The PDK used here is ASAP7 with modified .lib files: the timing, capacitance and power values were changed, while the .lef, .gds and wire RC files are unchanged. All results below are for the modified .lib, and differ from what the original PDK gives.

**src/rtl/mem_bus_ctrl_pkg.sv**
```systemverilog
// mem_bus_pkg
// Shared definitions for the memory-mapped bus controller:
//   - cpu bus command encodings (MNONE/MREAD/MWRITE; code 3 behaves as MNONE)
//   - controller FSM state encoding
//   - address-region codes produced by the decoder
//   - width of the wait-state counter (wait values 0..7)
package mem_bus_pkg;

  localparam logic [1:0] MNONE  = 2'd0;
  localparam logic [1:0] MREAD  = 2'd1;
  localparam logic [1:0] MWRITE = 2'd2;

  localparam int WAIT_W = 3;

  typedef enum logic [1:0] {
    IDLE = 2'd0,
    WAIT = 2'd1,
    DONE = 2'd2
  } state_e;

  typedef enum logic [1:0] {
    R_RAM  = 2'd0,
    R_LED  = 2'd1,
    R_SW   = 2'd2,
    R_NONE = 2'd3
  } region_e;

endpackage

```
**src/rtl/mem_bus_ctrl_decode.sv**
```systemverilog
// mem_bus_decode
// Combinational address decoder. Maps a cpu address plus command onto a
// region code and the number of wait states that region needs.
// Ports:
//   addr_i    in   ADDR_W   cpu address
//   cmd_i     in   2        cpu command (only MREAD matters: the switch port is read-only)
//   region_o  out  region   R_RAM / R_LED / R_SW / R_NONE
//   wait_o    out  WAIT_W   extra cycles before completion for that region
module mem_bus_decode
  import mem_bus_pkg::*;
#(
  parameter int                ADDR_W   = 9,
  parameter int                RAM_WAIT = 1,
  parameter int                IO_WAIT  = 0,
  parameter logic [ADDR_W-1:0] LED_ADDR = 9'h100,
  parameter logic [ADDR_W-1:0] SW_ADDR  = 9'h140
) (
  input  logic [ADDR_W-1:0] addr_i,
  input  logic [1:0]        cmd_i,
  output region_e           region_o,
  output logic [WAIT_W-1:0] wait_o
);

  // The lower half of the address space is RAM. In the upper half only the
  // LED register and (for reads) the switch port exist; everything else,
  // including a write to the switch port, is unmapped. Unmapped accesses
  // still complete, and take the IO wait count since they live in IO space.
  always_comb begin
    region_o = R_NONE;
    wait_o   = WAIT_W'(IO_WAIT);
    if (!addr_i[ADDR_W-1]) begin
      region_o = R_RAM;
      wait_o   = WAIT_W'(RAM_WAIT);
    end else if (addr_i == LED_ADDR) begin
      region_o = R_LED;
    end else if ((addr_i == SW_ADDR) && (cmd_i == MREAD)) begin
      region_o = R_SW;
    end
  end

endmodule

```
**src/rtl/mem_bus_ctrl.sv**
```systemverilog
// mem_bus_ctrl
// Memory-mapped bus controller between the cpu and its RAM, LED register and
// switch port. Each transaction is accepted in IDLE, optionally spends a
// number of wait cycles in WAIT, and completes with a one-cycle ready pulse
// in DONE. Unmapped accesses complete normally but set a sticky error flag.
// Ports:
//   clk        in   1        rising-edge clock
//   reset      in   1        asynchronous, active-high
//   mem_cmd    in   2        MNONE / MREAD / MWRITE (3 = MNONE)
//   mem_addr   in   ADDR_W   access address, held until ready
//   wdata      in   DATA_W   write data, held until ready
//   rdata      out  DATA_W   registered read data, valid while ready=1
//   ready      out  1        transaction-complete pulse
//   ram_addr   out  RAM_AW   RAM address (low bits of mem_addr)
//   ram_write  out  1        RAM write strobe, one cycle per write
//   ram_din    out  DATA_W   RAM write data
//   ram_dout   in   DATA_W   RAM read data (registered inside the RAM)
//   sw_in      in   IO_W     switch inputs
//   led_out    out  IO_W     LED register
//   bus_err    out  1        sticky unmapped-access flag
module mem_bus_ctrl
  import mem_bus_pkg::*;
#(
  parameter int                ADDR_W   = 9,
  parameter int                DATA_W   = 16,
  parameter int                RAM_AW   = 8,
  parameter int                RAM_WAIT = 1,
  parameter int                IO_WAIT  = 0,
  parameter logic [ADDR_W-1:0] LED_ADDR = 9'h100,
  parameter logic [ADDR_W-1:0] SW_ADDR  = 9'h140,
  parameter int                IO_W     = 10
) (
  input  logic              clk,
  input  logic              reset,
  input  logic [1:0]        mem_cmd,
  input  logic [ADDR_W-1:0] mem_addr,
  input  logic [DATA_W-1:0] wdata,
  output logic [DATA_W-1:0] rdata,
  output logic              ready,
  output logic [RAM_AW-1:0] ram_addr,
  output logic              ram_write,
  output logic [DATA_W-1:0] ram_din,
  input  logic [DATA_W-1:0] ram_dout,
  input  logic [IO_W-1:0]   sw_in,
  output logic [IO_W-1:0]   led_out,
  output logic              bus_err
);

  state_e            state_q, state_d;
  logic [WAIT_W-1:0] cnt_q, cnt_d;
  region_e           region_q, region_d;
  logic              isRead_q, isRead_d;
  logic [DATA_W-1:0] rdata_q, rdata_d;
  logic [IO_W-1:0]   led_q, led_d;
  logic              err_q, err_d;

  region_e           decRegion;
  logic [WAIT_W-1:0] decWait;
  logic              accept;
  logic              capture;
  region_e           capRegion;
  logic              ramWrite;

  mem_bus_decode #(
    .ADDR_W   (ADDR_W),
    .RAM_WAIT (RAM_WAIT),
    .IO_WAIT  (IO_WAIT),
    .LED_ADDR (LED_ADDR),
    .SW_ADDR  (SW_ADDR)
  ) u_decode (
    .addr_i   (mem_addr),
    .cmd_i    (mem_cmd),
    .region_o (decRegion),
    .wait_o   (decWait)
  );

  assign accept    = (state_q == IDLE) && ((mem_cmd == MREAD) || (mem_cmd == MWRITE));
  assign ready     = (state_q == DONE);
  assign ram_addr  = mem_addr[RAM_AW-1:0];
  assign ram_din   = wdata;
  assign ram_write = ramWrite;
  assign rdata     = rdata_q;
  assign led_out   = led_q;
  assign bus_err   = err_q;

  // Next-state logic. Writes take effect at the accept edge, so the RAM
  // strobe is driven straight from the decoded inputs only in the accept
  // cycle. Read data is captured on whichever edge enters DONE: the accept
  // edge itself when the region has no wait states (using the live decode),
  // otherwise the WAIT edge where the counter reaches 1 (using the latched
  // region, so address changes during WAIT are ignored).
  always_comb begin
    state_d   = state_q;
    cnt_d     = cnt_q;
    region_d  = region_q;
    isRead_d  = isRead_q;
    rdata_d   = rdata_q;
    led_d     = led_q;
    err_d     = err_q;
    ramWrite  = 1'b0;
    capture   = 1'b0;
    capRegion = region_q;

    case (state_q)
      IDLE: begin
        if (accept) begin
          region_d  = decRegion;
          isRead_d  = (mem_cmd == MREAD);
          cnt_d     = decWait;
          state_d   = (decWait != '0) ? WAIT : DONE;
          capture   = (mem_cmd == MREAD) && (decWait == '0);
          capRegion = decRegion;
          if (mem_cmd == MWRITE) begin
            if (decRegion == R_RAM) ramWrite = 1'b1;
            if (decRegion == R_LED) led_d = wdata[IO_W-1:0];
          end
          if (decRegion == R_NONE) err_d = 1'b1;
        end
      end
      WAIT: begin
        cnt_d = cnt_q - 1'b1;
        if (cnt_q == WAIT_W'(1)) begin
          state_d = DONE;
          capture = isRead_q;
        end
      end
      DONE:    state_d = IDLE;
      default: state_d = IDLE;
    endcase

    if (capture) begin
      case (capRegion)
        R_RAM:   rdata_d = ram_dout;
        R_LED:   rdata_d = DATA_W'(led_q);
        R_SW:    rdata_d = DATA_W'(sw_in);
        default: rdata_d = '0;
      endcase
    end
  end

  // State and data registers. Reset abandons any transaction in flight and
  // clears the visible registers; RAM contents live outside and are kept.
  always_ff @(posedge clk or posedge reset) begin
    if (reset) begin
      state_q  <= IDLE;
      cnt_q    <= '0;
      region_q <= R_NONE;
      isRead_q <= 1'b0;
      rdata_q  <= '0;
      led_q    <= '0;
      err_q    <= 1'b0;
    end else begin
      state_q  <= state_d;
      cnt_q    <= cnt_d;
      region_q <= region_d;
      isRead_q <= isRead_d;
      rdata_q  <= rdata_d;
      led_q    <= led_d;
      err_q    <= err_d;
    end
  end

endmodule

```
**config.mk**
```make
export PLATFORM = asap7
export DESIGN_NAME = mem_bus_ctrl
export DESIGN_NICKNAME = d
export VERILOG_FILES = /design/src/rtl/mem_bus_ctrl_pkg.sv /design/src/rtl/mem_bus_ctrl_decode.sv /design/src/rtl/mem_bus_ctrl.sv
export SDC_FILE = /design/constraint.sdc
export NUM_CORES = 1
export LEC_CHECK = 0
export BC_NLDM_LIB_FILES = /design/modified/asap7sc7p5t_AO_RVT_FF_nldm_211120.lib /design/modified/asap7sc7p5t_INVBUF_RVT_FF_nldm_220122.lib /design/modified/asap7sc7p5t_OA_RVT_FF_nldm_211120.lib /design/modified/asap7sc7p5t_SIMPLE_RVT_FF_nldm_211120.lib /design/modified/asap7sc7p5t_SEQ_RVT_FF_nldm_220123.lib
export BUFFER_PORTS_ARGS = -buffer_cell BUFx2_ASAP7_75t_R
export CORE_MARGIN = 1
export CORE_UTILIZATION = 40
export CORNER = BC
export CTS_BUF_LIST = BUFx4_ASAP7_75t_R BUFx8_ASAP7_75t_R
export DETAILED_ROUTE_END_ITERATION = 12
export GPL_TIMING_DRIVEN = 0
export MAX_ROUTING_LAYER = M5
export PLACE_DENSITY = 0.66
export SLEW_MARGIN = 40
export SYNTH_ARGS = -nofsm -noshare
export SYNTH_HDL_FRONTEND = slang
export SYNTH_SLANG_ARGS = --single-unit
export TNS_END_PERCENT = 20
```
**constraint.sdc**
```tcl
# times in ps, capacitances in fF
create_clock -name clk -period 215 [get_ports clk]
set_input_delay 32.25 -clock clk [delete_from_list [all_inputs] [get_ports clk]]
set_output_delay 32.25 -clock clk [all_outputs]
set_load 1 [all_outputs]
```
**asap7_excerpts/config.mk**
```make
# Some lines of asap7/config.mk
# The design's config.mk overrides what is set with ?=.
export DONT_USE_CELLS          = *x1p*_ASAP7* *xp*_ASAP7*
export DONT_USE_CELLS          += SDF* ICG*
export PLACE_DENSITY ?= 0.60
export MIN_ROUTING_LAYER       ?= M2
export MIN_CLK_ROUTING_LAYER   ?= M4
export MAX_ROUTING_LAYER       ?= M7
```
**asap7_excerpts/tech.lef**
```lef
# Some lines of asap7/lef/asap7_tech_1x_201209.lef
LAYER M2
  TYPE ROUTING ;
  DIRECTION HORIZONTAL ;
  WIDTH 0.018 ;
  PITCH 0.045 0.036 ;
END M2
LAYER M3
  TYPE ROUTING ;
  DIRECTION VERTICAL ;
  PITCH 0.036 ;
  WIDTH 0.018 ;
END M3
LAYER M4
  TYPE ROUTING ;
  DIRECTION HORIZONTAL ;
  PITCH 0.048 ;
  WIDTH 0.024 ;
END M4
LAYER M5
  TYPE ROUTING ;
  DIRECTION VERTICAL ;
  PITCH 0.048 ;
  WIDTH 0.024 ;
END M5
LAYER M6
  TYPE ROUTING ;
  DIRECTION HORIZONTAL ;
  PITCH 0.064 ;
  WIDTH 0.032 ;
END M6
LAYER M7
  TYPE ROUTING ;
  DIRECTION VERTICAL ;
  PITCH 0.064 ;
  WIDTH 0.032 ;
  TYPE ROUTING ;
  DIRECTION VERTICAL ;
END M7
# Some lines of asap7/lef/asap7sc7p5t_28_R_1x_220121a.lef
SITE asap7sc7p5t
  CLASS CORE ;
  SIZE 0.054 BY 0.270 ;
END asap7sc7p5t
```
**asap7_excerpts/setRC.tcl**
```tcl
# Some lines of asap7/setRC.tcl
# kohm/um and fF/um, for estimates until the routed wires are extracted.
set_layer_rc -layer M2 -resistance 4.62311E-02 -capacitance 1.84542E-01
set_layer_rc -layer M3 -resistance 3.63251E-02 -capacitance 1.53955E-01
set_layer_rc -layer M4 -resistance 2.03083E-02 -capacitance 1.89434E-01
set_layer_rc -layer M5 -resistance 1.93005E-02 -capacitance 1.71593E-01
set_layer_rc -layer M6 -resistance 1.18619E-02 -capacitance 1.76146E-01
set_layer_rc -layer M7 -resistance 1.25311E-02 -capacitance 1.47030E-01
set_wire_rc -signal -resistance 3.23151E-02 -capacitance 1.73323E-01
set_wire_rc -clock -resistance 5.13971E-02 -capacitance 1.44549E-01
```
**asap7_excerpts/modified/cells.lib**
```liberty
/* Modified .lib (not the original ASAP7 values) */
/* Excerpt of the modified library that the flow read. Cells: for some kinds of gate, the type with
   the most instances after synthesis (run 1). It also covers part of the worst setup path after
   synthesis (run 1). Delay tables are given for some arcs of that path, cut to the rows and columns
   near its slews and loads. Of an arc's conditions, only those that set its delay on the path are
   kept. The other tables are samples, cut to their first index points. Units and nominal
   conditions, the same in each file, are given once. Everything else is left out. */
/* /design/modified/asap7sc7p5t_AO_RVT_FF_nldm_211120.lib (modified) */
library (asap7sc7p5t_AO_RVT_FF_nldm_211120) {
  delay_model : table_lookup;
  capacitive_load_unit (1,ff);
  leakage_power_unit : "1pW";
  time_unit : "1ps";
  voltage_unit : "1V";
  input_threshold_pct_fall : 50;
  input_threshold_pct_rise : 50;
  nom_voltage : 0.77;
  output_threshold_pct_fall : 50;
  output_threshold_pct_rise : 50;
  slew_lower_threshold_pct_fall : 10;
  slew_lower_threshold_pct_rise : 10;
  slew_upper_threshold_pct_fall : 90;
  slew_upper_threshold_pct_rise : 90;
  lu_table_template (delay_template_7x7_x1) {
    variable_1 : input_net_transition;
    variable_2 : total_output_net_capacitance;
  }
  cell (AO21x1_ASAP7_75t_R) {
    area : 0.08748;
    leakage_power () {
      value : 145.987;
    }
    pin (Y) {
      direction : output;
      function : "(A1 * A2) + (B)";
      max_capacitance : 46.08;
      timing () {
        related_pin : "A1";
        timing_sense : positive_unate;
        timing_type : combinational;
        cell_rise (delay_template_7x7_x1) {
          index_1 ("5, 10");
          index_2 ("0.72, 1.44, 2.88");
          values ( \
            "9.10607, 10.7859, 13.7949", \
            "9.75446, 11.4371, 14.442" \
          );
        }
      }
    }
    pin (A1) {
      direction : input;
      capacitance : 0.76261;
    }
    pin (A2) {
      direction : input;
      capacitance : 0.780033;
    }
    pin (B) {
      direction : input;
      capacitance : 0.780389;
    }
  }
}
/* /design/modified/asap7sc7p5t_INVBUF_RVT_FF_nldm_220122.lib (modified) */
library (asap7sc7p5t_INVBUF_RVT_FF_nldm_211120) {
  lu_table_template (delay_template_7x7_x1) {
    variable_1 : input_net_transition;
    variable_2 : total_output_net_capacitance;
  }
  power_lut_template (power_template_7x7_x1) {
    variable_1 : input_transition_time;
    variable_2 : total_output_net_capacitance;
  }
  cell (BUFx2_ASAP7_75t_R) {
    area : 0.0729;
    leakage_power () {
      value : 153.952;
    }
    pin (Y) {
      direction : output;
      function : "A";
      max_capacitance : 92.16;
      internal_power () {
        related_pin : "A";
        rise_power (power_template_7x7_x1) {
          index_1 ("5, 10, 20");
          index_2 ("1.44, 2.88");
          values ( \
            "0.193764, 0.202607", \
            "0.187964, 0.195664", \
            "0.18304, 0.188419" \
          );
        }
      }
    }
    pin (A) {
      direction : input;
      capacitance : 0.675139;
    }
  }
  cell (BUFx6f_ASAP7_75t_R) {
    area : 0.1458;
    pin (Y) {
      direction : output;
      function : "A";
      max_capacitance : 184.32;
      timing () {
        related_pin : "A";
        timing_sense : positive_unate;
        timing_type : combinational;
        cell_fall (delay_template_7x7_x1) {
          index_1 ("10, 20, 40");
          index_2 ("5.76, 11.52");
          values ( \
            "17.5314, 20.7616", \
            "21.1591, 24.3301", \
            "26.4303, 29.7484" \
          );
        }
      }
    }
    pin (A) {
      direction : input;
      capacitance : 1.5598;
    }
  }
  cell (INVx1_ASAP7_75t_R) {
    area : 0.04374;
    leakage_power () {
      value : 78.2789;
    }
    pin (Y) {
      direction : output;
      function : "!A";
      max_capacitance : 46.08;
      timing () {
        related_pin : "A";
        timing_sense : negative_unate;
        timing_type : combinational;
        cell_rise (delay_template_7x7_x1) {
          index_1 ("5, 10");
          index_2 ("0.72, 1.44, 2.88");
          values ( \
            "5.14806, 7.10554, 10.9386", \
            "6.61307, 8.77241, 12.5882" \
          );
        }
      }
    }
    pin (A) {
      direction : input;
      capacitance : 0.587996;
    }
  }
}
/* /design/modified/asap7sc7p5t_OA_RVT_FF_nldm_211120.lib (modified) */
library (asap7sc7p5t_OA_RVT_FF_nldm_211120) {
  lu_table_template (delay_template_7x7_x1) {
    variable_1 : input_net_transition;
    variable_2 : total_output_net_capacitance;
  }
  power_lut_template (power_template_7x7_x1) {
    variable_1 : input_transition_time;
    variable_2 : total_output_net_capacitance;
  }
  cell (OA211x2_ASAP7_75t_R) {
    area : 0.11664;
    leakage_power () {
      value : 216.444;
    }
    pin (Y) {
      direction : output;
      function : "(A1 * B * C) + (A2 * B * C)";
      max_capacitance : 92.16;
      internal_power () {
        related_pin : "C";
        when : "(!A1 * A2 * B)";
        rise_power (power_template_7x7_x1) {
          index_1 ("5, 10, 20");
          index_2 ("1.44, 2.88");
          values ( \
            "0.217684, 0.223375", \
            "0.215665, 0.221163", \
            "0.21316, 0.217805" \
          );
        }
      }
    }
    pin (A1) {
      direction : input;
      capacitance : 0.487049;
    }
    pin (A2) {
      direction : input;
      capacitance : 0.513377;
    }
    pin (B) {
      direction : input;
      capacitance : 0.393315;
    }
    pin (C) {
      direction : input;
      capacitance : 0.402535;
    }
  }
  cell (OA21x2_ASAP7_75t_R) {
    area : 0.10206;
    pin (Y) {
      direction : output;
      function : "(A1 * B) + (A2 * B)";
      max_capacitance : 92.16;
      timing () {
        related_pin : "B";
        timing_sense : positive_unate;
        timing_type : combinational;
        when : "(A1 * !A2)";
        cell_rise (delay_template_7x7_x1) {
          index_1 ("10, 20");
          index_2 ("1.44, 2.88");
          values ( \
            "16.1104, 18.5067", \
            "17.7957, 20.1887" \
          );
        }
      }
    }
    pin (A1) {
      direction : input;
      capacitance : 0.556521;
    }
    pin (A2) {
      direction : input;
      capacitance : 0.583641;
    }
    pin (B) {
      direction : input;
      capacitance : 0.572689;
    }
  }
}
/* /design/modified/asap7sc7p5t_SIMPLE_RVT_FF_nldm_211120.lib (modified) */
library (asap7sc7p5t_SIMPLE_RVT_FF_nldm_250407) {
  lu_table_template (delay_template_7x7) {
    variable_1 : input_net_transition;
    variable_2 : total_output_net_capacitance;
  }
  cell (AND3x1_ASAP7_75t_R) {
    area : 0.08748;
    cell_leakage_power : 143.151;
    leakage_power () {
      value : 143.151;
    }
    pin (Y) {
      direction : output;
      function : "(A * B * C)";
      max_capacitance : 46.08;
      timing () {
        related_pin : "A";
        timing_sense : positive_unate;
        timing_type : combinational;
        cell_rise (delay_template_7x7) {
          index_1 ("5, 10");
          index_2 ("0.72, 1.44");
          values ( \
            "13.9499, 16.2171", \
            "15.062, 17.3167" \
          );
        }
      }
    }
    pin (A) {
      direction : input;
      capacitance : 0.646789;
    }
    pin (B) {
      direction : input;
      capacitance : 0.606323;
    }
    pin (C) {
      direction : input;
      capacitance : 0.638963;
    }
  }
  cell (NAND2x1_ASAP7_75t_R) {
    area : 0.08748;
    cell_leakage_power : 132.901;
    leakage_power () {
      value : 132.901;
    }
    pin (Y) {
      direction : output;
      function : "(!A) + (!B)";
      max_capacitance : 46.08;
      timing () {
        related_pin : "B";
        timing_sense : negative_unate;
        timing_type : combinational;
        cell_rise (delay_template_7x7) {
          index_1 ("10, 20, 40");
          index_2 ("0.72, 1.44");
          values ( \
            "10.9254, 13.8829", \
            "14.0647, 17.976", \
            "18.6616, 23.786" \
          );
        }
      }
    }
    pin (A) {
      direction : input;
      capacitance : 0.927923;
    }
    pin (B) {
      direction : input;
      capacitance : 0.929273;
    }
  }
  cell (NAND2x2_ASAP7_75t_R) {
    area : 0.1458;
    pin (Y) {
      direction : output;
      function : "(!A) + (!B)";
      max_capacitance : 92.16;
      timing () {
        related_pin : "B";
        timing_sense : negative_unate;
        timing_type : combinational;
        cell_fall (delay_template_7x7) {
          index_1 ("10, 20, 40");
          index_2 ("2.88, 5.76");
          values ( \
            "11.4628, 15.7132", \
            "14.1509, 19.5777", \
            "17.4027, 24.6121" \
          );
        }
      }
    }
    pin (A) {
      direction : input;
      capacitance : 1.80522;
    }
    pin (B) {
      direction : input;
      capacitance : 1.91071;
    }
  }
  cell (NOR2x1_ASAP7_75t_R) {
    area : 0.08748;
    cell_leakage_power : 66.057;
    leakage_power () {
      value : 66.057;
    }
    pin (Y) {
      direction : output;
      function : "(!A * !B)";
      max_capacitance : 46.08;
      timing () {
        related_pin : "A";
        timing_sense : negative_unate;
        timing_type : combinational;
        cell_rise (delay_template_7x7) {
          index_1 ("5, 10, 20");
          index_2 ("0.72, 1.44");
          values ( \
            "7.96274, 10.1797", \
            "9.39302, 11.6807", \
            "11.2357, 13.9633" \
          );
        }
      }
    }
    pin (A) {
      direction : input;
      capacitance : 1.27464;
    }
    pin (B) {
      direction : input;
      capacitance : 1.2919;
    }
  }
  cell (OR3x2_ASAP7_75t_R) {
    area : 0.10206;
    cell_leakage_power : 290.899;
    leakage_power () {
      value : 290.899;
    }
    pin (Y) {
      direction : output;
      function : "(A) + (B) + (C)";
      max_capacitance : 92.16;
      timing () {
        related_pin : "C";
        timing_sense : positive_unate;
        timing_type : combinational;
        cell_fall (delay_template_7x7) {
          index_1 ("20, 40");
          index_2 ("1.44, 2.88, 5.76");
          values ( \
            "31.3467, 34.7276, 40.2046", \
            "34.7746, 38.2273, 43.7822" \
          );
        }
      }
    }
    pin (A) {
      direction : input;
      capacitance : 0.752757;
    }
    pin (B) {
      direction : input;
      capacitance : 0.705104;
    }
    pin (C) {
      direction : input;
      capacitance : 0.739919;
    }
  }
  cell (OR5x1_ASAP7_75t_R) {
    area : 0.11664;
    pin (Y) {
      direction : output;
      function : "(A) + (B) + (C) + (D) + (E)";
      max_capacitance : 46.08;
      timing () {
        related_pin : "E";
        timing_sense : positive_unate;
        timing_type : combinational;
        cell_fall (delay_template_7x7) {
          index_1 ("10, 20");
          index_2 ("0.72, 1.44, 2.88");
          values ( \
            "37.5189, 41.1929, 47.1814", \
            "39.206, 42.8829, 48.863" \
          );
        }
      }
    }
    pin (A) {
      direction : input;
      capacitance : 0.652441;
    }
    pin (B) {
      direction : input;
      capacitance : 0.60085;
    }
    pin (C) {
      direction : input;
      capacitance : 0.598545;
    }
    pin (D) {
      direction : input;
      capacitance : 0.599012;
    }
    pin (E) {
      direction : input;
      capacitance : 0.645896;
    }
  }
  cell (TIEHIx1_ASAP7_75t_R) {
    area : 0.04374;
    cell_leakage_power : 1.05511;
    leakage_power () {
      value : 1.05511;
    }
    pin (H) {
      direction : output;
      function : "1";
    }
  }
  cell (XNOR2x2_ASAP7_75t_R) {
    area : 0.16038;
    cell_leakage_power : 291.75;
    leakage_power () {
      value : 291.75;
    }
    pin (Y) {
      direction : output;
      function : "(A * B) + (!A * !B)";
      max_capacitance : 92.16;
      timing () {
        related_pin : "A";
        timing_sense : non_unate;
        timing_type : combinational;
        cell_rise (delay_template_7x7) {
          index_1 ("5, 10, 20");
          index_2 ("1.44, 2.88");
          values ( \
            "15.7588, 17.4821", \
            "16.6369, 18.3643", \
            "18.1738, 19.8989" \
          );
        }
      }
    }
    pin (A) {
      direction : input;
      capacitance : 1.36362;
    }
    pin (B) {
      direction : input;
      capacitance : 1.27807;
    }
  }
}
/* /design/modified/asap7sc7p5t_SEQ_RVT_FF_nldm_220123.lib (modified) */
library (asap7sc7p5t_SEQ_RVT_FF_nldm_220123) {
  lu_table_template (delay_template_7x7) {
    variable_1 : input_net_transition;
    variable_2 : total_output_net_capacitance;
  }
  power_lut_template (passive_power_template_7x1) {
    variable_1 : input_transition_time;
  }
  cell (DFFASRHQNx1_ASAP7_75t_R) {
    area : 0.37908;
    leakage_power () {
      value : 455.704;
    }
    pin (QN) {
      direction : output;
      function : "IQN";
      max_capacitance : 46.08;
      timing () {
        related_pin : "CLK";
        timing_sense : non_unate;
        timing_type : rising_edge;
        cell_rise (delay_template_7x7) {
          index_1 ("5, 10");
          index_2 ("2.88, 5.76, 11.52");
          values ( \
            "39.3596, 47.5859, 61.5794", \
            "40.6584, 48.883, 62.908" \
          );
        }
      }
    }
    pin (CLK) {
      direction : input;
      capacitance : 0.513215;
      internal_power () {
        when : "(!D * !RESETN * !SETN * !QN)";
        rise_power (passive_power_template_7x1) {
          index_1 ("5, 10, 20");
          values ( \
            "0.270945, 0.267025, 0.263227" \
          );
        }
      }
    }
    pin (D) {
      direction : input;
      capacitance : 0.635898;
    }
    pin (RESETN) {
      direction : input;
      capacitance : 0.818967;
    }
    pin (SETN) {
      direction : input;
      capacitance : 1.18775;
    }
    ff (IQN,IQNN) {
      clear : "!SETN";
      clocked_on : "CLK";
      next_state : "!D";
      preset : "!RESETN";
    }
  }
}
```
(results with the modified .lib)
# After elaboration in Yosys (flattened, before gate mapping)
# Index checks and enable logic that the tools add are counted.
# totals
ff_bits	35
input_bits	55
out_inout_bits	53
word_cells	56
# op_classes
n_addsub	1
n_eq_ne	13
n_mux	20
reduce_logical	15
# op_table
op	count
one-hot mux 16 bit (3 select lines)	1
== test 9 bit, second input constant	2
two-way mux 2 bit	7
== test 2 x 1 -> 1 bit, second input constant	4
== test 2 bit, second input constant	4
two-way mux 1 bit	8
logical NOT 2 bit	3
one-hot mux 3 bit (2 select lines)	1
AND reduction 2 bit	3
!= test 2 bit, second input constant	2
one-hot mux 2 bit (2 select lines)	1
AND reduction 4 bit	1
== test 3 x 1 -> 1 bit, second input constant	1
logical AND 1 bit	3
logical NOT 3 bit	1
two-way mux 3 bit	1
AND reduction 3 bit	1
nonzero test 3 bit	1
subtractor 3 x 1 -> 3 bit, second input constant	1
one-hot mux 1 bit (2 select lines)	1
nonzero test 2 bit	1
logical OR 1 bit	1

# Logic depth before layout (Yosys ltp)
# Gate-level depths: netlist (run 1).
# logic_depth
ltp_word	10
mapped_depth	7
ltp_nobuf	5

# Hierarchy
# A second synthesis (run 1) with hierarchy kept.
# hier_totals
hier_cells	233
area_unflattened_um2	30.137
# by_module_without_submodules
mod	n_inst	cells_per_inst	area_per_inst_um2	seq_area_each_um2
mem_bus_ctrl	1	222	29.320	13.268
mem_bus_decode	1	11	0.816	0.000

# Worst setup path after synthesis (run 1)
# No wires, ideal clock.
# synth_timing
path_type	register to register
start	reg state_q[0]
end	reg led_q[0], in the netlist led_out[0]
setup_time_ps	12.4
arrival_time_ps	189.8
t_required_ps	202.6
setup_slack_ps	12.8
stages_incl_launch_ff	7
n_path_buf	1
period_less_slack_ps	202.2
cell_sequence	DFFASRHQNx1 -> NAND2x2 -> OR3x2 -> OR5x1 -> BUFx6f -> NAND2x1 -> OA21x2
# synth_via
elab_chain_len	3
# synth_lines
item	line	source
from (decl)	mem_bus_ctrl.sv:49	state_e state_q, state_d;
from (signal assigned)	mem_bus_ctrl.sv:153	state_q <= state_d;
logical NOT 2 bit *	mem_bus_ctrl.sv:77, mem_bus_ctrl.sv:104	
logical AND 1 bit	mem_bus_ctrl.sv:77	assign accept = (state_q == IDLE) && ((mem_cmd == MREAD) || (mem_cmd == MWRITE));
AND reduction 4 bit (no source line) *	-	
to (signal assigned)	mem_bus_ctrl.sv:158	led_q <= led_d;
to (decl)	mem_bus_ctrl.sv:54	logic [IO_W-1:0] led_q, led_d;
# Mark *: on every way between the ends. The rest lies on a longest branch, timed or not.
# A chain may end at the register's enable or synchronous reset.

# Worst setup path after layout (run 1)
# layout_timing
start	reg state_q[0]
end	out ram_write
# layout_via
elab_chain_len	4
# layout_lines
item	line	source
logical NOT 2 bit *	mem_bus_ctrl.sv:77, mem_bus_ctrl.sv:104	
logical AND 1 bit	mem_bus_ctrl.sv:77	
two-way mux 1 bit	mem_bus_ctrl.sv:106	if (accept) begin
two-way mux 1 bit *	mem_bus_ctrl.sv:104	case (state_q)
to (decl)	mem_bus_ctrl.sv:41	output logic ram_write,
# Marked as above.

# Use of the excerpt's cells after synthesis (run 1)
# synth_cell_usage
cell	count	total_area_um2
BUFx2	40	2.916
INVx1	40	1.750
DFFASRHQNx1	35	13.268
OA211x2	33	3.849
AO21x1	22	1.925
NOR2x1	19	1.662
OA21x2	15	1.531
AND3x1	14	1.225
NAND2x1	12	1.050
OR3x2	3	0.306
XNOR2x2	2	0.321
BUFx6f	1	0.146
NAND2x2	1	0.146
OR5x1	1	0.117
TIEHIx1	1	0.044
types not in the excerpt (11)	35	3.995
all cells	274	34.248

# Cell delays on the worst setup path before layout (run 1)
# No wires, ideal clock.
# synth_launch
path_type	register to register
launch_clock_arrival_ps	0.0
# synth_arcs
cell	pins	edge_in_out	input_slew_ps	output_load_fF	cell_delay_ps	out_arrival_ps
DFFASRHQNx1	CLK to QN	rise to rise	0.0	4.33	42.2	42.2
NAND2x2	B to Y	rise to fall	30.3	4.07	18.4	60.6
OR3x2	C to Y	fall to fall	24.3	1.94	33.2	93.9
OR5x1	E to Y	fall to fall	13.4	2.23	45.0	138.9
BUFx6f	A to Y	fall to fall	22.4	9.29	23.8	162.7
NAND2x1	B to Y	fall to rise	13.7	0.57	11.4	174.1
OA21x2	B to Y	rise to rise	15.5	0.64	15.7	189.8
# synth_capture
arrival_time_ps	189.8
t_required_ps	202.6
setup_slack_ps	12.8

(results with the modified .lib)
==> results of run 1 <==
routing by layer:
metal | share of wire (%) | up-vias | routed length [um]
M1 | - | 1207 | -
M5 | 5.3 | 0 | 47
M6 | 0 | 0 | 0
M7 | 0 | - | 0
M4 | 9.9 | 57 | 88
M3 | 46 | 223 | 412
M2 | 38 | 1631 | 343
critical path, cell delays in order, from the launching register on:
cell and delay, ps:
DFFASRHQNx1_ASAP7_75t_R 48, NAND2x2_ASAP7_75t_R 30, OR3x2_ASAP7_75t_R 25, NOR2x1_ASAP7_75t_R 9, BUFx3_ASAP7_75t_R 18
power by group:
| group | internal, W | leakage, nW | switching, W | total (W) |
|---|---|---|---|---|
| clock | 0.0000551 | 1.18 | 0.0000949 | 0.000150 |
| sequential | 0.000277 | 9.90 | 0.0000637 | 0.000340 |
| combinational | 0.000324 | 39.7 | 0.000354 | 0.000678 |
how the worst min path moves through the flow:
stage / from / endpoint / slack [ps] / depth (start not counted)
CTS: mem_cmd[0] / isRead_q$_DFFE_PP0P_ / 3 / 2
floorplan: bus_err$_DFFE_PP0P_ / bus_err$_DFFE_PP0P_ / 30 / 1
global placement: bus_err$_DFFE_PP0P_ / bus_err$_DFFE_PP0P_ / 31 / 1
finish: mem_cmd[0] / isRead_q$_DFFE_PP0P_ / 4 / 2
global route: mem_cmd[0] / isRead_q$_DFFE_PP0P_ / 3 / 2
detailed placement: bus_err$_DFFE_PP0P_ / bus_err$_DFFE_PP0P_ / 32 / 1
cell type report:
| type | count | area (sq um) |
|---|---|---|
| tie | 35 | 1.531 |
| buffer | 43 | 3.251 |
| timing repair buffer | 118 | 8.631 |
| multi-input combinational | 155 | 15.95 |
| tap | 66 | 1.925 |
| inverter | 40 | 1.764 |
| clock buffer | 5 | 0.5103 |
| sequential | 35 | 13.27 |
| fill | 472 | 34.69 |
| clock inverter | 3 | 0.2770 |
registers in the layout, summed over array words and instances, names as in the netlist:
name,flops
bus_err,1
rdata,16
isRead_q,1
cnt_q,3
led_out,10
state_q,2
region_q,2
through the flow:
stage | TNS (ps) | power [W] | util [%] | area, sq um | hold slack [ps]
after floorplan | 0 | 0.0008503 | - | 35.74 | 29.95
after global placement | -0.7391 | 0.001003 | 55.04 | 45.02 | 31.24
after detailed placement | -0.6156 | 0.001007 | 55.06 | 45.04 | 32.26
after CTS | 0 | 0.001171 | 57.56 | 47.08 | 2.715
after global routing | -4.094 | 0.001212 | 57.59 | 47.11 | 3.454
final | 0 | 0.001168 | 57.59 | 47.11 | 4.410
repair_timing:
item                                    4_1_cts  5_1_grt
pin swaps                                     2        0
hold buffers                                 16        0
endpoints found under the setup margin       11        2
endpoints found under the hold margin        16        0
setup buffers                                 1        0
resized for setup                             0        2
layout by cell type, fill, tap and decap left out, types with 3 or more instances in the layout:
cell type,Yosys,layout
BUFx2_ASAP7_75t_R,40,155
INVx1_ASAP7_75t_R,40,39
DFFASRHQNx1_ASAP7_75t_R,35,35
TIEHIx1_ASAP7_75t_R,1,35
OA211x2_ASAP7_75t_R,33,33
AO21x1_ASAP7_75t_R,22,22
NOR2x1_ASAP7_75t_R,19,19
OA21x2_ASAP7_75t_R,15,15
AND3x1_ASAP7_75t_R,14,14
AND4x1_ASAP7_75t_R,12,12
NAND2x1_ASAP7_75t_R,12,12
AO221x1_ASAP7_75t_R,10,10
BUFx3_ASAP7_75t_R,2,5
BUFx4_ASAP7_75t_R,0,5
OR3x2_ASAP7_75t_R,3,3
AND2x2_ASAP7_75t_R,3,3
cells by family after synthesis:
group                     count (synthesis)  share of synthesized area [%]
other                                     1                         0.1277
buffers and inverters                    83                          14.56
and+or+nand+nor                          70                          18.90
xor gates and xnor gates                  3                          1.405
AOI/OAI and AO/OA                        82                          26.27
DFF                                      35                          38.74
==> impl_summary.md, run 1 <==
Placement
The count of placed standard cells including taps is ~480. The post-placement setup slack is -0.2715 ps. The count of input and output buffers is 101. Routability-driven placement finished with a final weighted congestion of 0.6002. The half-perimeter wire length after placement is between 600 and 700 um.

Die
After floorplanning, the core was divided into 33 placement rows. The chip width is approximately 11 um. ~110 I/O pins were placed. The y dimension of the die is between 10 and 15 um. The effective utilization at floorplan is 41.87%.

The core outline area is about 82 sq um. The die covers between 100 and 150 sq um.

Global routing
The M2 capacity usage during global routing is 19.34%. The most congested layer reported by global routing is M2. The leftover overflow at the end of global routing is 0.

The all-layer global routing usage is between 10% and 20%. For this run, global-route usage on M3 was measured as 16.66%. For this run, global-route usage on M4 was measured as under 10%. The first global-routing pass estimated 1377 um of wire.

The via count of the first global-routing pass was ~3.0k. The largest net degree at the start of global routing is 36.

Setup path
The launching point of the worst reg2reg path is state_q[0]$_DFFE_PP0P_. The critical path starts at state_q[0]$_DFFE_PP0P_. The type of destination of the critical path is an output pin. In this run the worst path has a maximum fanout of 7.

For the worst setup path, the data arrival time is ~180 ps. The depth of the worst register-to-register path is 6. The worst setup path is of the reg2out kind. In this run the critical register-to-register path is captured at led_out[3]$_DFFE_PP0P_. The worst setup path is launched from a flip-flop. Following the worst setup path forward leads to its endpoint at ram_write.

The reg2reg setup slack is between 5 and 6 ps. The required time of the critical path is between 150 and 200 ps.

Routing
The routed wirelength normalized by instance count is 1.784 um. In this run the remaining antenna-violating nets after routing total 0. The vias after detailed routing is just over 3k. After detailed routing, the total wire length is approximately 890 um. The number of detailed-routing iterations run before antenna repair is 4. The post-detailed-route via-to-cell ratio is roughly 6.2. After the first detailed-routing iteration, the DRC count stood at 139. After detailed routing, the number of remaining DRC violations is 0.

Synthesis
Of the synthesized area, sequential elements account for 38.74%. The mean area per synthesized cell is about 0.12 sq um. By area the synthesized netlist is led by DFFASRHQNx1_ASAP7_75t_R (39%), OA211x2_ASAP7_75t_R (11%), BUFx2_ASAP7_75t_R (8.5%). Of all cell types, the one taking the most synthesized area is DFFASRHQNx1_ASAP7_75t_R. The number of different library cells used by synthesis comes to 26. By count the netlist is led by BUFx2_ASAP7_75t_R (40), INVx1_ASAP7_75t_R (40), DFFASRHQNx1_ASAP7_75t_R (35), OA211x2_ASAP7_75t_R (33), AO21x1_ASAP7_75t_R (22). In this run, synthesis produced a sequential element count of 35.

After synthesis, the largest area contributor takes up about two fifths of total cell area. The mapped netlist covers between 30 and 40 sq um. In the synthesized netlist, the number of instances is 274.

The share of synthesized registers carrying an async set or reset is 100.0%. The total of warnings raised by yosys is 1. The most used flip-flop cell after synthesis is DFFASRHQNx1_ASAP7_75t_R.

Timing
The count of pins over their slew limit is 0. The final count of hold timing violations is 0. The actual transition at the worst max-transition pin is 127.4 ps. The largest clock skew in the final design is 2.992 ps.

Across all setup checks in the final design, the least slack found is approximately 2.3 ps. The worst pin sits at a relative slew slack of about three fifths. Setup repair after global routing could not meet its margin everywhere. The final critical delay including setup and external delays is 212.7 ps. Setup violations remaining at the end of the flow were counted as 0. Static timing analysis puts the maximum clock frequency at between 4000 and 5000 MHz. The portion of the clock cycle consumed by the worst path in the final layout is between 90 and 100%.

Finish
The post-route netlist has between 50% and 60% of its cells at a drive strength greater than 1. The synthesis-to-finish area growth is 37.55%. The number of standard cells in the layout, taps in and fillers out is 500. The number of antenna diodes in the final layout is 0. For this run, the post-layout net count is 488.

Clocking
Clock tree synthesis inserted a total of 5 buffers. The CTS tree is done. The longest clock path from root to sink contains 2 buffers. The clock latency at the later pin of the worst-skew pair is about 50 ps. The clock transition at the registers of the reported paths is approximately 20 ps. The H-tree was split into 2 levels. The tree is rooted in a BUFx4_ASAP7_75t_R. The total clock sinks is 35.

Worst hold path
The worst min-delay path category is in2reg.

Status
The run finished with clean final reports.

Pwr
The total leakage power is 50.75 nW. Dividing total power by cell area gives a power density of approximately 25000 nW/um^2. The maximum vdd drop is roughly 5.5 mV.

Job
Across the run, the number of max-cap violations was 0.
Power figures use the tool's default switching activity.
==> run 2: changes to the inputs <==
PLACE_DENSITY = 0.69   (was 0.66)
clock period = 195 ps   (was 215 ps; I/O delays follow)
(results with the modified .lib)
==> run 2 against run 1 <==
- core utilization up 0.87 points
- wire length down 3.0%
- sequential share of layout area down 0.42 points
- clock power rose by 17%
- the run now ends with setup timing unresolved
- worst hold slack got worse by 3.2 ps
- global-route usage barely moved
- combinational power is 13% higher
==> impl_summary.md, run 2 (synthesis gave the netlist of run 1 again) <==
Status
Status: complete, but fails checks (was finished clean). The final reports fail on setup timing.

Setup path
The launching point of the worst reg2reg path is state_q[0]$_DFFE_PP0P_ (unchanged). The element type at the critical path start is a flip-flop (unchanged). The type of destination of the critical path is a flip-flop (was output pin). The reg2reg setup slack was -5 ps (was 6 ps). The depth of the worst register-to-register path was 6 (unchanged).

The worst setup path category is reg2reg (was reg2out). The arrival time reported for the critical path endpoint was 240 ps (was 180 ps). The highest cell delay on the worst timing path was 43 ps (was 48 ps).

The largest driver fanout on the critical path is 5 (was 7). The slowest stage cell on the critical path is OR5x1_ASAP7_75t_R (was DFFASRHQNx1_ASAP7_75t_R). Worst path cell trace: NAND2x2 -> OR3x2 -> OR5x1 -> BUFx3 -> NAND2x1 -> OA21x2 (was NAND2x2 -> OR3x2 -> NOR2x1 -> BUFx3). The destination of the worst register-to-register timing path was led_out[9]$_DFFE_PP0P_ (was led_out[3]$_DFFE_PP0P_). The required time of the critical path is 235 ps (was 183 ps).

Finish
Commonest cells after routing, fill and taps aside: BUFx2_ASAP7_75t_R (154), INVx1_ASAP7_75t_R (39), DFFASRHQNx1_ASAP7_75t_R (35), TIEHIx1_ASAP7_75t_R (35), OA211x2_ASAP7_75t_R (33) (was BUFx2_ASAP7_75t_R (155), INVx1_ASAP7_75t_R (39), DFFASRHQNx1_ASAP7_75t_R (35), TIEHIx1_ASAP7_75t_R (35), OA211x2_ASAP7_75t_R (33)). The core utilization of the finished layout was 58.47% (was 57.59%). The final standard cell area without fillers is 47.82 sq um (was 47.11 sq um). The ratio of cells with drive above 1 in the final layout is 54.23% (was 53.00%).

The antenna diode count is 0 (unchanged). The most common cell after layout, fill and taps aside was BUFx2_ASAP7_75t_R (unchanged). The number of flip-flops in the largest register came to 16 (unchanged).

The synthesis-to-finish area growth is 39.64% (was 37.55%). The total number of nets in the final design is 491 (was 488).

Pwr
The power per standard cell area was 27450 nW/um^2 (was 24800 nW/um^2). The maximum vdd drop was 6.278 mV (was 5.452 mV). The total leakage power was 52.36 nW (was 50.75 nW). The overall power after layout is 0.001313 W (was 0.001168 W).

Timing
The actual transition at the worst max-transition pin is 126.0 ps (was 127.4 ps). The largest clock skew in the final design was 2.608 ps (was 2.992 ps). The final critical delay including setup and external delays is roughly 200 ps.

The final critical path takes up 102.5% of the cycle. The total of endpoints with negative setup slack in the final report is 10 (was 0). The count of pins over their slew limit is 0 (unchanged). The final count of hold timing violations is 0 (unchanged). The setup slack after layout was -4.780 ps (was 2.309 ps). Static timing analysis puts the maximum clock frequency at approximately 5000 MHz. The worst relative slew slack is 60.61% (was 60.18%). Setup repair after global routing missed its margin: yes (unchanged). The tightest hold margin was 1.248 ps (was 4.410 ps).

Placement
The half-perimeter wire length after placement came to 679.5 um (was 690.7 um). The post-placement setup slack came to -19.22 ps (was -0.2715 ps). The cell area reported after detailed placement is 45.04 sq um (unchanged).

The placer's final routability congestion estimate is 0.6040 (was 0.6002). The count of input and output buffers is 101 (unchanged).

Routing
The post-detailed-route via-to-cell ratio is 6.145 (was 6.236). The routed wirelength normalized by instance count is 1.720 um (was 1.784 um). The M4 routed wirelength was 90 um (was 88 um).

The starting DRC count in detailed routing is 88 (was 139). The vias after detailed routing is 3091 (was 3118). The final wirelength is 865 um (was 892 um).

The number of detailed-routing iterations run before antenna repair came to 4 (unchanged). The DRC violation count after routing is 0 (unchanged). The number of routed nets with antenna violations was 0 (unchanged).

The total length of routed M3 wires is 405 um (was 412 um). The M2 layer wirelength in the final routing is 325 um (was 343 um).

Worst hold path
The hold path startpoint is mem_cmd[0] (unchanged). The number of stages on the worst hold path is 2 (unchanged). The worst min-delay path category was in2reg (unchanged).

The endpoint with the worst hold slack is isRead_q$_DFFE_PP0P_ (unchanged).

Global routing
The all-layer global routing usage is 11.07% (was 11.03%). The via count of the first global-routing pass is 2988 (was 2956). The first-pass GRT wire length is 1383 um (was 1377 um).

The largest net degree at the start of global routing is 36 (unchanged). The leftover overflow at the end of global routing is 0 (unchanged).

Clocking
The TritonCTS buffer count is 5 (unchanged). The number of H-tree levels was 2 (unchanged). The root buffer selected by CTS is BUFx4_ASAP7_75t_R (unchanged). The total clock sinks is 35 (unchanged). The clock transition at the registers of the reported paths came to 20 ps (about the same). The CTS tree was done (unchanged). The maximum buffer depth of the clock tree is 2 (unchanged). The clock latency at the later pin of the worst-skew pair is 50 ps (about the same).

Die
The chip width was 11.25 um (unchanged). The area of the die is 126.6 sq um (unchanged). The total number of placement rows is 33 (unchanged). The core outline area is 81.79 sq um (unchanged). The effective utilization at floorplan is 41.87% (unchanged). The y dimension of the die was 11.25 um (unchanged).

The top-level I/O count came to 108 (unchanged).

Job
The max-cap check violation count came to 0 (unchanged).
[run 2: area by class of cell]
type,count,area [sq um]
fillers,504,33.97
tie cells,35,1.531
flip-flops and latches,35,13.27
inverters,40,1.764
plain buffers,43,3.412
multi-input cells,155,16.18
well taps,66,1.925
clock inverters,2,0.1604
clock buffers,6,0.6853
repair buffers,121,8.894
[run 2: what timing repair did]
action | 4_1_cts | 5_1_grt
setup buffers | 3 | 0
hold buffers | 16 | 0
cloned | 1 | 0
pin swaps | 2 | 0
endpoints found under the hold margin | 16 | 0
gates resized for setup | 7 | 6
setup endpoints to repair | 27 | 25
[run 2: power breakdown]
part	leakage [nW]	switching (W)	internal, W
registers	9.90	0.0000670	0.000305
logic	41.3	0.000394	0.000371
clock network	1.22	0.0000984	0.0000767
total	52.4	0.000560	0.000753
[run 2: worst max path at each step]
stage                                 startpoint                endpoint  slack [ps]  cells past startpoint
final                     state_q[0]$_DFFE_PP0P_  led_out[9]$_DFFE_PP0P_          -5                      6
after global routing      state_q[0]$_DFFE_PP0P_  led_out[6]$_DFFE_PP0P_         -12                      6
after CTS                 state_q[0]$_DFFE_PP0P_  led_out[9]$_DFFE_PP0P_          -6                      6
after detailed placement  state_q[1]$_DFFE_PP0P_  led_out[1]$_DFFE_PP0P_         -19                      6
after global placement    state_q[1]$_DFFE_PP0P_  led_out[7]$_DFFE_PP0P_         -18                      6
after floorplan           state_q[1]$_DFFE_PP0P_  led_out[0]$_DFFE_PP0P_          -5                      6
[run 2: through the flow]
stage,cells,TNS (ps)
final,503,-40.52
after global routing,503,-104.8
after CTS,503,-46.21
after detailed placement,475,-330.8
after global placement,475,-295.2
after floorplan,308,-50.65
[run 2: worst max-delay path, delay by kind of cell, from the launching register on]
kind            cells  cell delay [ps]
compound gates      1               16
simple gates        4              103
buf+inv             1               27
flops               1               43
[run 2: per-layer routing]
layer | global-route usage [%] | up-vias | share of wire (%)
M7 | - | - | 0
M3 | 17.15 | 245 | 47
M2 | 19.32 | 1575 | 38
M4 | 2.292 | 58 | 10
M5 | 2.647 | 0 | 5.1
M1 | - | 1213 | -
M6 | - | 0 | 0
==> run 3: changes to the inputs <==
PLACE_DENSITY = 0.66   (was 0.69)
REMOVE_ABC_BUFFERS = 1   (was default)
clock period = 250 ps   (was 195 ps; I/O delays follow)
(results with the modified .lib)
==> run 3 against run 2 <==
- the flow still finishes with violations (setup timing)
- die area is the same
- global-route usage shrank 0.55 points
- clock power shrank 26%
- non-clock buffer count shrank 61
- core utilization shrank 6.0 points
- worst setup slack gained 4.2 ps
==> impl_summary.md, run 3 (synthesis gave the netlist of run 1 again) <==
Status
Status: complete, but fails checks (unchanged). Failing checks: setup timing (unchanged).

Clocking
The root buffer selected by CTS is BUFx4_ASAP7_75t_R (unchanged). The CTS tree is done (unchanged). The maximum buffer depth of the clock tree is 2 (unchanged).

The total clock sinks is 35 (unchanged). The TritonCTS buffer count came to 5 (unchanged). The number of H-tree levels is 2 (unchanged).

The number of buffers inserted to repair setup after CTS was 0 (was 3). The clock transition at the registers of the reported paths came to 21 ps (was 20 ps). The clock latency at the later pin of the worst-skew pair is 50 ps (about the same).

Finish
The ratio of cells with drive above 1 in the final layout is 46.28% (was 54.23%). The count of fill cells added during filler insertion is 478 (was 504). The number of standard cells in the layout, taps in and fillers out is 442 (was 503).

The most common cell after layout, fill and taps aside is BUFx2_ASAP7_75t_R (unchanged). The total number of nets in the final design is 430 (was 491). The synthesis-to-finish area growth is 25.42% (was 39.64%). The final standard cell area without fillers is 42.95 sq um (was 47.82 sq um).

The area of all sequential standard cells was 13.27 sq um (unchanged). The number of flip-flops in the largest register is 16 (unchanged). The antenna diode count is 0 (unchanged). The area taken by multi-input logic gates is 16.02 sq um (was 16.18 sq um). Commonest cells after routing, fill and taps aside: BUFx2_ASAP7_75t_R (101), INVx1_ASAP7_75t_R (39), DFFASRHQNx1_ASAP7_75t_R (35), TIEHIx1_ASAP7_75t_R (35), OA211x2_ASAP7_75t_R (33) (was BUFx2_ASAP7_75t_R (154), INVx1_ASAP7_75t_R (39), DFFASRHQNx1_ASAP7_75t_R (35), TIEHIx1_ASAP7_75t_R (35), OA211x2_ASAP7_75t_R (33)).

Routing
The vias after detailed routing is 2853 (was 3091). The post-detailed-route via-to-cell ratio is 6.455 (was 6.145). The routed wirelength normalized by instance count is 1.873 um (was 1.720 um). The number of routed nets with antenna violations was 0 (unchanged). The number of detailed-routing iterations run before antenna repair is 4 (unchanged).

The DRC violation count after routing came to 0 (unchanged). The starting DRC count in detailed routing was 82 (was 88). The final wirelength is 828 um (was 865 um).

Placement
The count of placed standard cells including taps is 426 (was 475). The placer's final routability congestion estimate was 0.5955 (was 0.6040). The count of input and output buffers is 95 (was 101). The cell area reported after detailed placement is 41.36 sq um (was 45.04 sq um). The half-perimeter wire length after placement is 611.7 um (was 679.5 um). The post-placement setup slack is -19.45 ps (was -19.22 ps).

Die
The effective utilization at floorplan is 41.87% (unchanged). The total number of placement rows was 33 (unchanged). The core outline area came to 81.79 sq um (unchanged). The chip width is 11.25 um (unchanged). The y dimension of the die came to 11.25 um (unchanged). The area of the die is 126.6 sq um (unchanged). The top-level I/O count is 108 (unchanged).

Pwr
The power per standard cell area was 22330 nW/um^2 (was 27450 nW/um^2). The maximum vdd drop is 4.376 mV (was 6.278 mV). The total leakage power is 45.66 nW (was 52.36 nW).

The overall power after layout is 0.0009593 W (was 0.001313 W).

Timing
The final critical delay including setup and external delays came to 250.6 ps (was 199.8 ps). The worst relative slew slack is 61.69% (was 60.61%). The count of pins over their slew limit was 0 (unchanged). The actual transition at the worst max-transition pin is 122.6 ps (was 126.0 ps). Setup repair after global routing missed its margin: yes (unchanged).

The setup slack after layout is -0.5920 ps (was -4.780 ps). The total of endpoints with negative setup slack in the final report came to 1 (was 10). The final count of hold timing violations is 0 (unchanged). The largest clock skew in the final design is 2.925 ps (was 2.608 ps).

The portion of the clock cycle consumed by the worst path in the final layout is 100.2% (was 102.5%). The aggregate negative setup slack is -0.5920 ps (was -40.52 ps). The top achievable clock speed is 3991 MHz (was 5006 MHz).

Worst hold path
The worst min-delay path category is in2reg (unchanged). The endpoint with the worst hold slack is led_out[5]$_DFFE_PP0P_ (was isRead_q$_DFFE_PP0P_). The number of stages on the worst hold path is 2 (unchanged). The hold path startpoint is wdata[5] (was mem_cmd[0]).

Setup path
The launching point of the worst reg2reg path is state_q[0]$_DFFE_PP0P_ (unchanged). The largest driver fanout on the critical path is 20 (was 5). The depth of the worst register-to-register path came to 5 (was 6).

The destination of the worst register-to-register timing path is led_out[7]$_DFFE_PP0P_ (was led_out[9]$_DFFE_PP0P_). The reg2reg setup slack is -0.6 ps (was -5 ps). The type of destination of the critical path is a flip-flop (unchanged). The arrival time reported for the critical path endpoint is 289 ps (was 240 ps).

The element type at the critical path start is a flip-flop (unchanged). The worst setup path category is reg2reg (unchanged). The required time of the critical path is 289 ps (was 235 ps).

Global routing
The all-layer global routing usage came to 10.52% (was 11.07%). The largest net degree at the start of global routing came to 38 (was 36). The first-pass GRT wire length came to 1303 um (was 1383 um). The leftover overflow at the end of global routing is 0 (unchanged). The via count of the first global-routing pass is 2728 (was 2988).

Job
The max-cap check violation count came to 0 (unchanged).
==> run 3: worst max-delay path, cell delays in order, from the launching register on <==
cell,delay (ps)
DFFASRHQNx1_ASAP7_75t_R,48
NAND2x2_ASAP7_75t_R,32
OR3x2_ASAP7_75t_R,39
OR5x2_ASAP7_75t_R,67
NAND2x1_ASAP7_75t_R,24
OA21x2_ASAP7_75t_R,18
==> run 3: routing by layer <==
metal	wire length (um)	part of all wire, %	track usage, %	vias up
M2	303	37	17.70	1501
M4	87	11	2.970	61
M7	0	0	-	-
M1	-	-	-	1091
M5	42	5.1	2.815	0
M6	0	0	-	0
M3	395	48	15.99	200
==> run 3: layout make-up <==
| type | count | area share, % |
|---|---|---|
| clock inverters | 3 | 0.6449 |
| well taps | 66 | 4.481 |
| flip-flops and latches | 35 | 30.89 |
| inverters | 40 | 4.107 |
| repair buffers | 103 | 17.82 |
| tie cells | 35 | 3.564 |
| clock buffers | 5 | 1.188 |
| multi-input cells | 155 | 37.30 |
==> run 3: power by group <==
group / total, W / switching (W) / internal (W)
Combinational: 0.000535 / 0.000287 / 0.000248
Clock: 0.000130 / 0.0000829 / 0.0000474
Sequential: 0.000294 / 0.0000558 / 0.000238
Total: 0.000959 / 0.000426 / 0.000533
==> run 3: stage by stage <==
stage / hold slack, ps / util [%]
5_1_grt: 1.179 / 52.51
3_3_place_gp: 31.46 / 50.55
4_1_cts: 2.751 / 52.09
6_report: 3.166 / 52.51
3_5_place_dp: 31.54 / 50.57
2_1_floorplan: 29.95 / -
==> run 3: worst max-delay path by stage <==
stage,depth (start not counted),slack [ps],startpoint,end
after floorplan,5,4,state_q[0]$_DFFE_PP0P_,led_out[0]$_DFFE_PP0P_
after global placement,5,-21,state_q[0]$_DFFE_PP0P_,led_out[0]$_DFFE_PP0P_
after detailed placement,5,-19,state_q[0]$_DFFE_PP0P_,led_out[7]$_DFFE_PP0P_
after CTS,5,0.6,state_q[0]$_DFFE_PP0P_,rdata[2]$_DFFE_PP0P_
after global routing,5,-5,state_q[0]$_DFFE_PP0P_,led_out[2]$_DFFE_PP0P_
final,5,-0.6,state_q[0]$_DFFE_PP0P_,led_out[7]$_DFFE_PP0P_
==> run 3: repair_timing <==
item | CTS | global route
pin swaps | 1 | 0
hold buffers | 6 | 0
endpoints found under the setup margin | 10 | 18
endpoints found under the hold margin | 6 | 0
resized for setup | 1 | 1
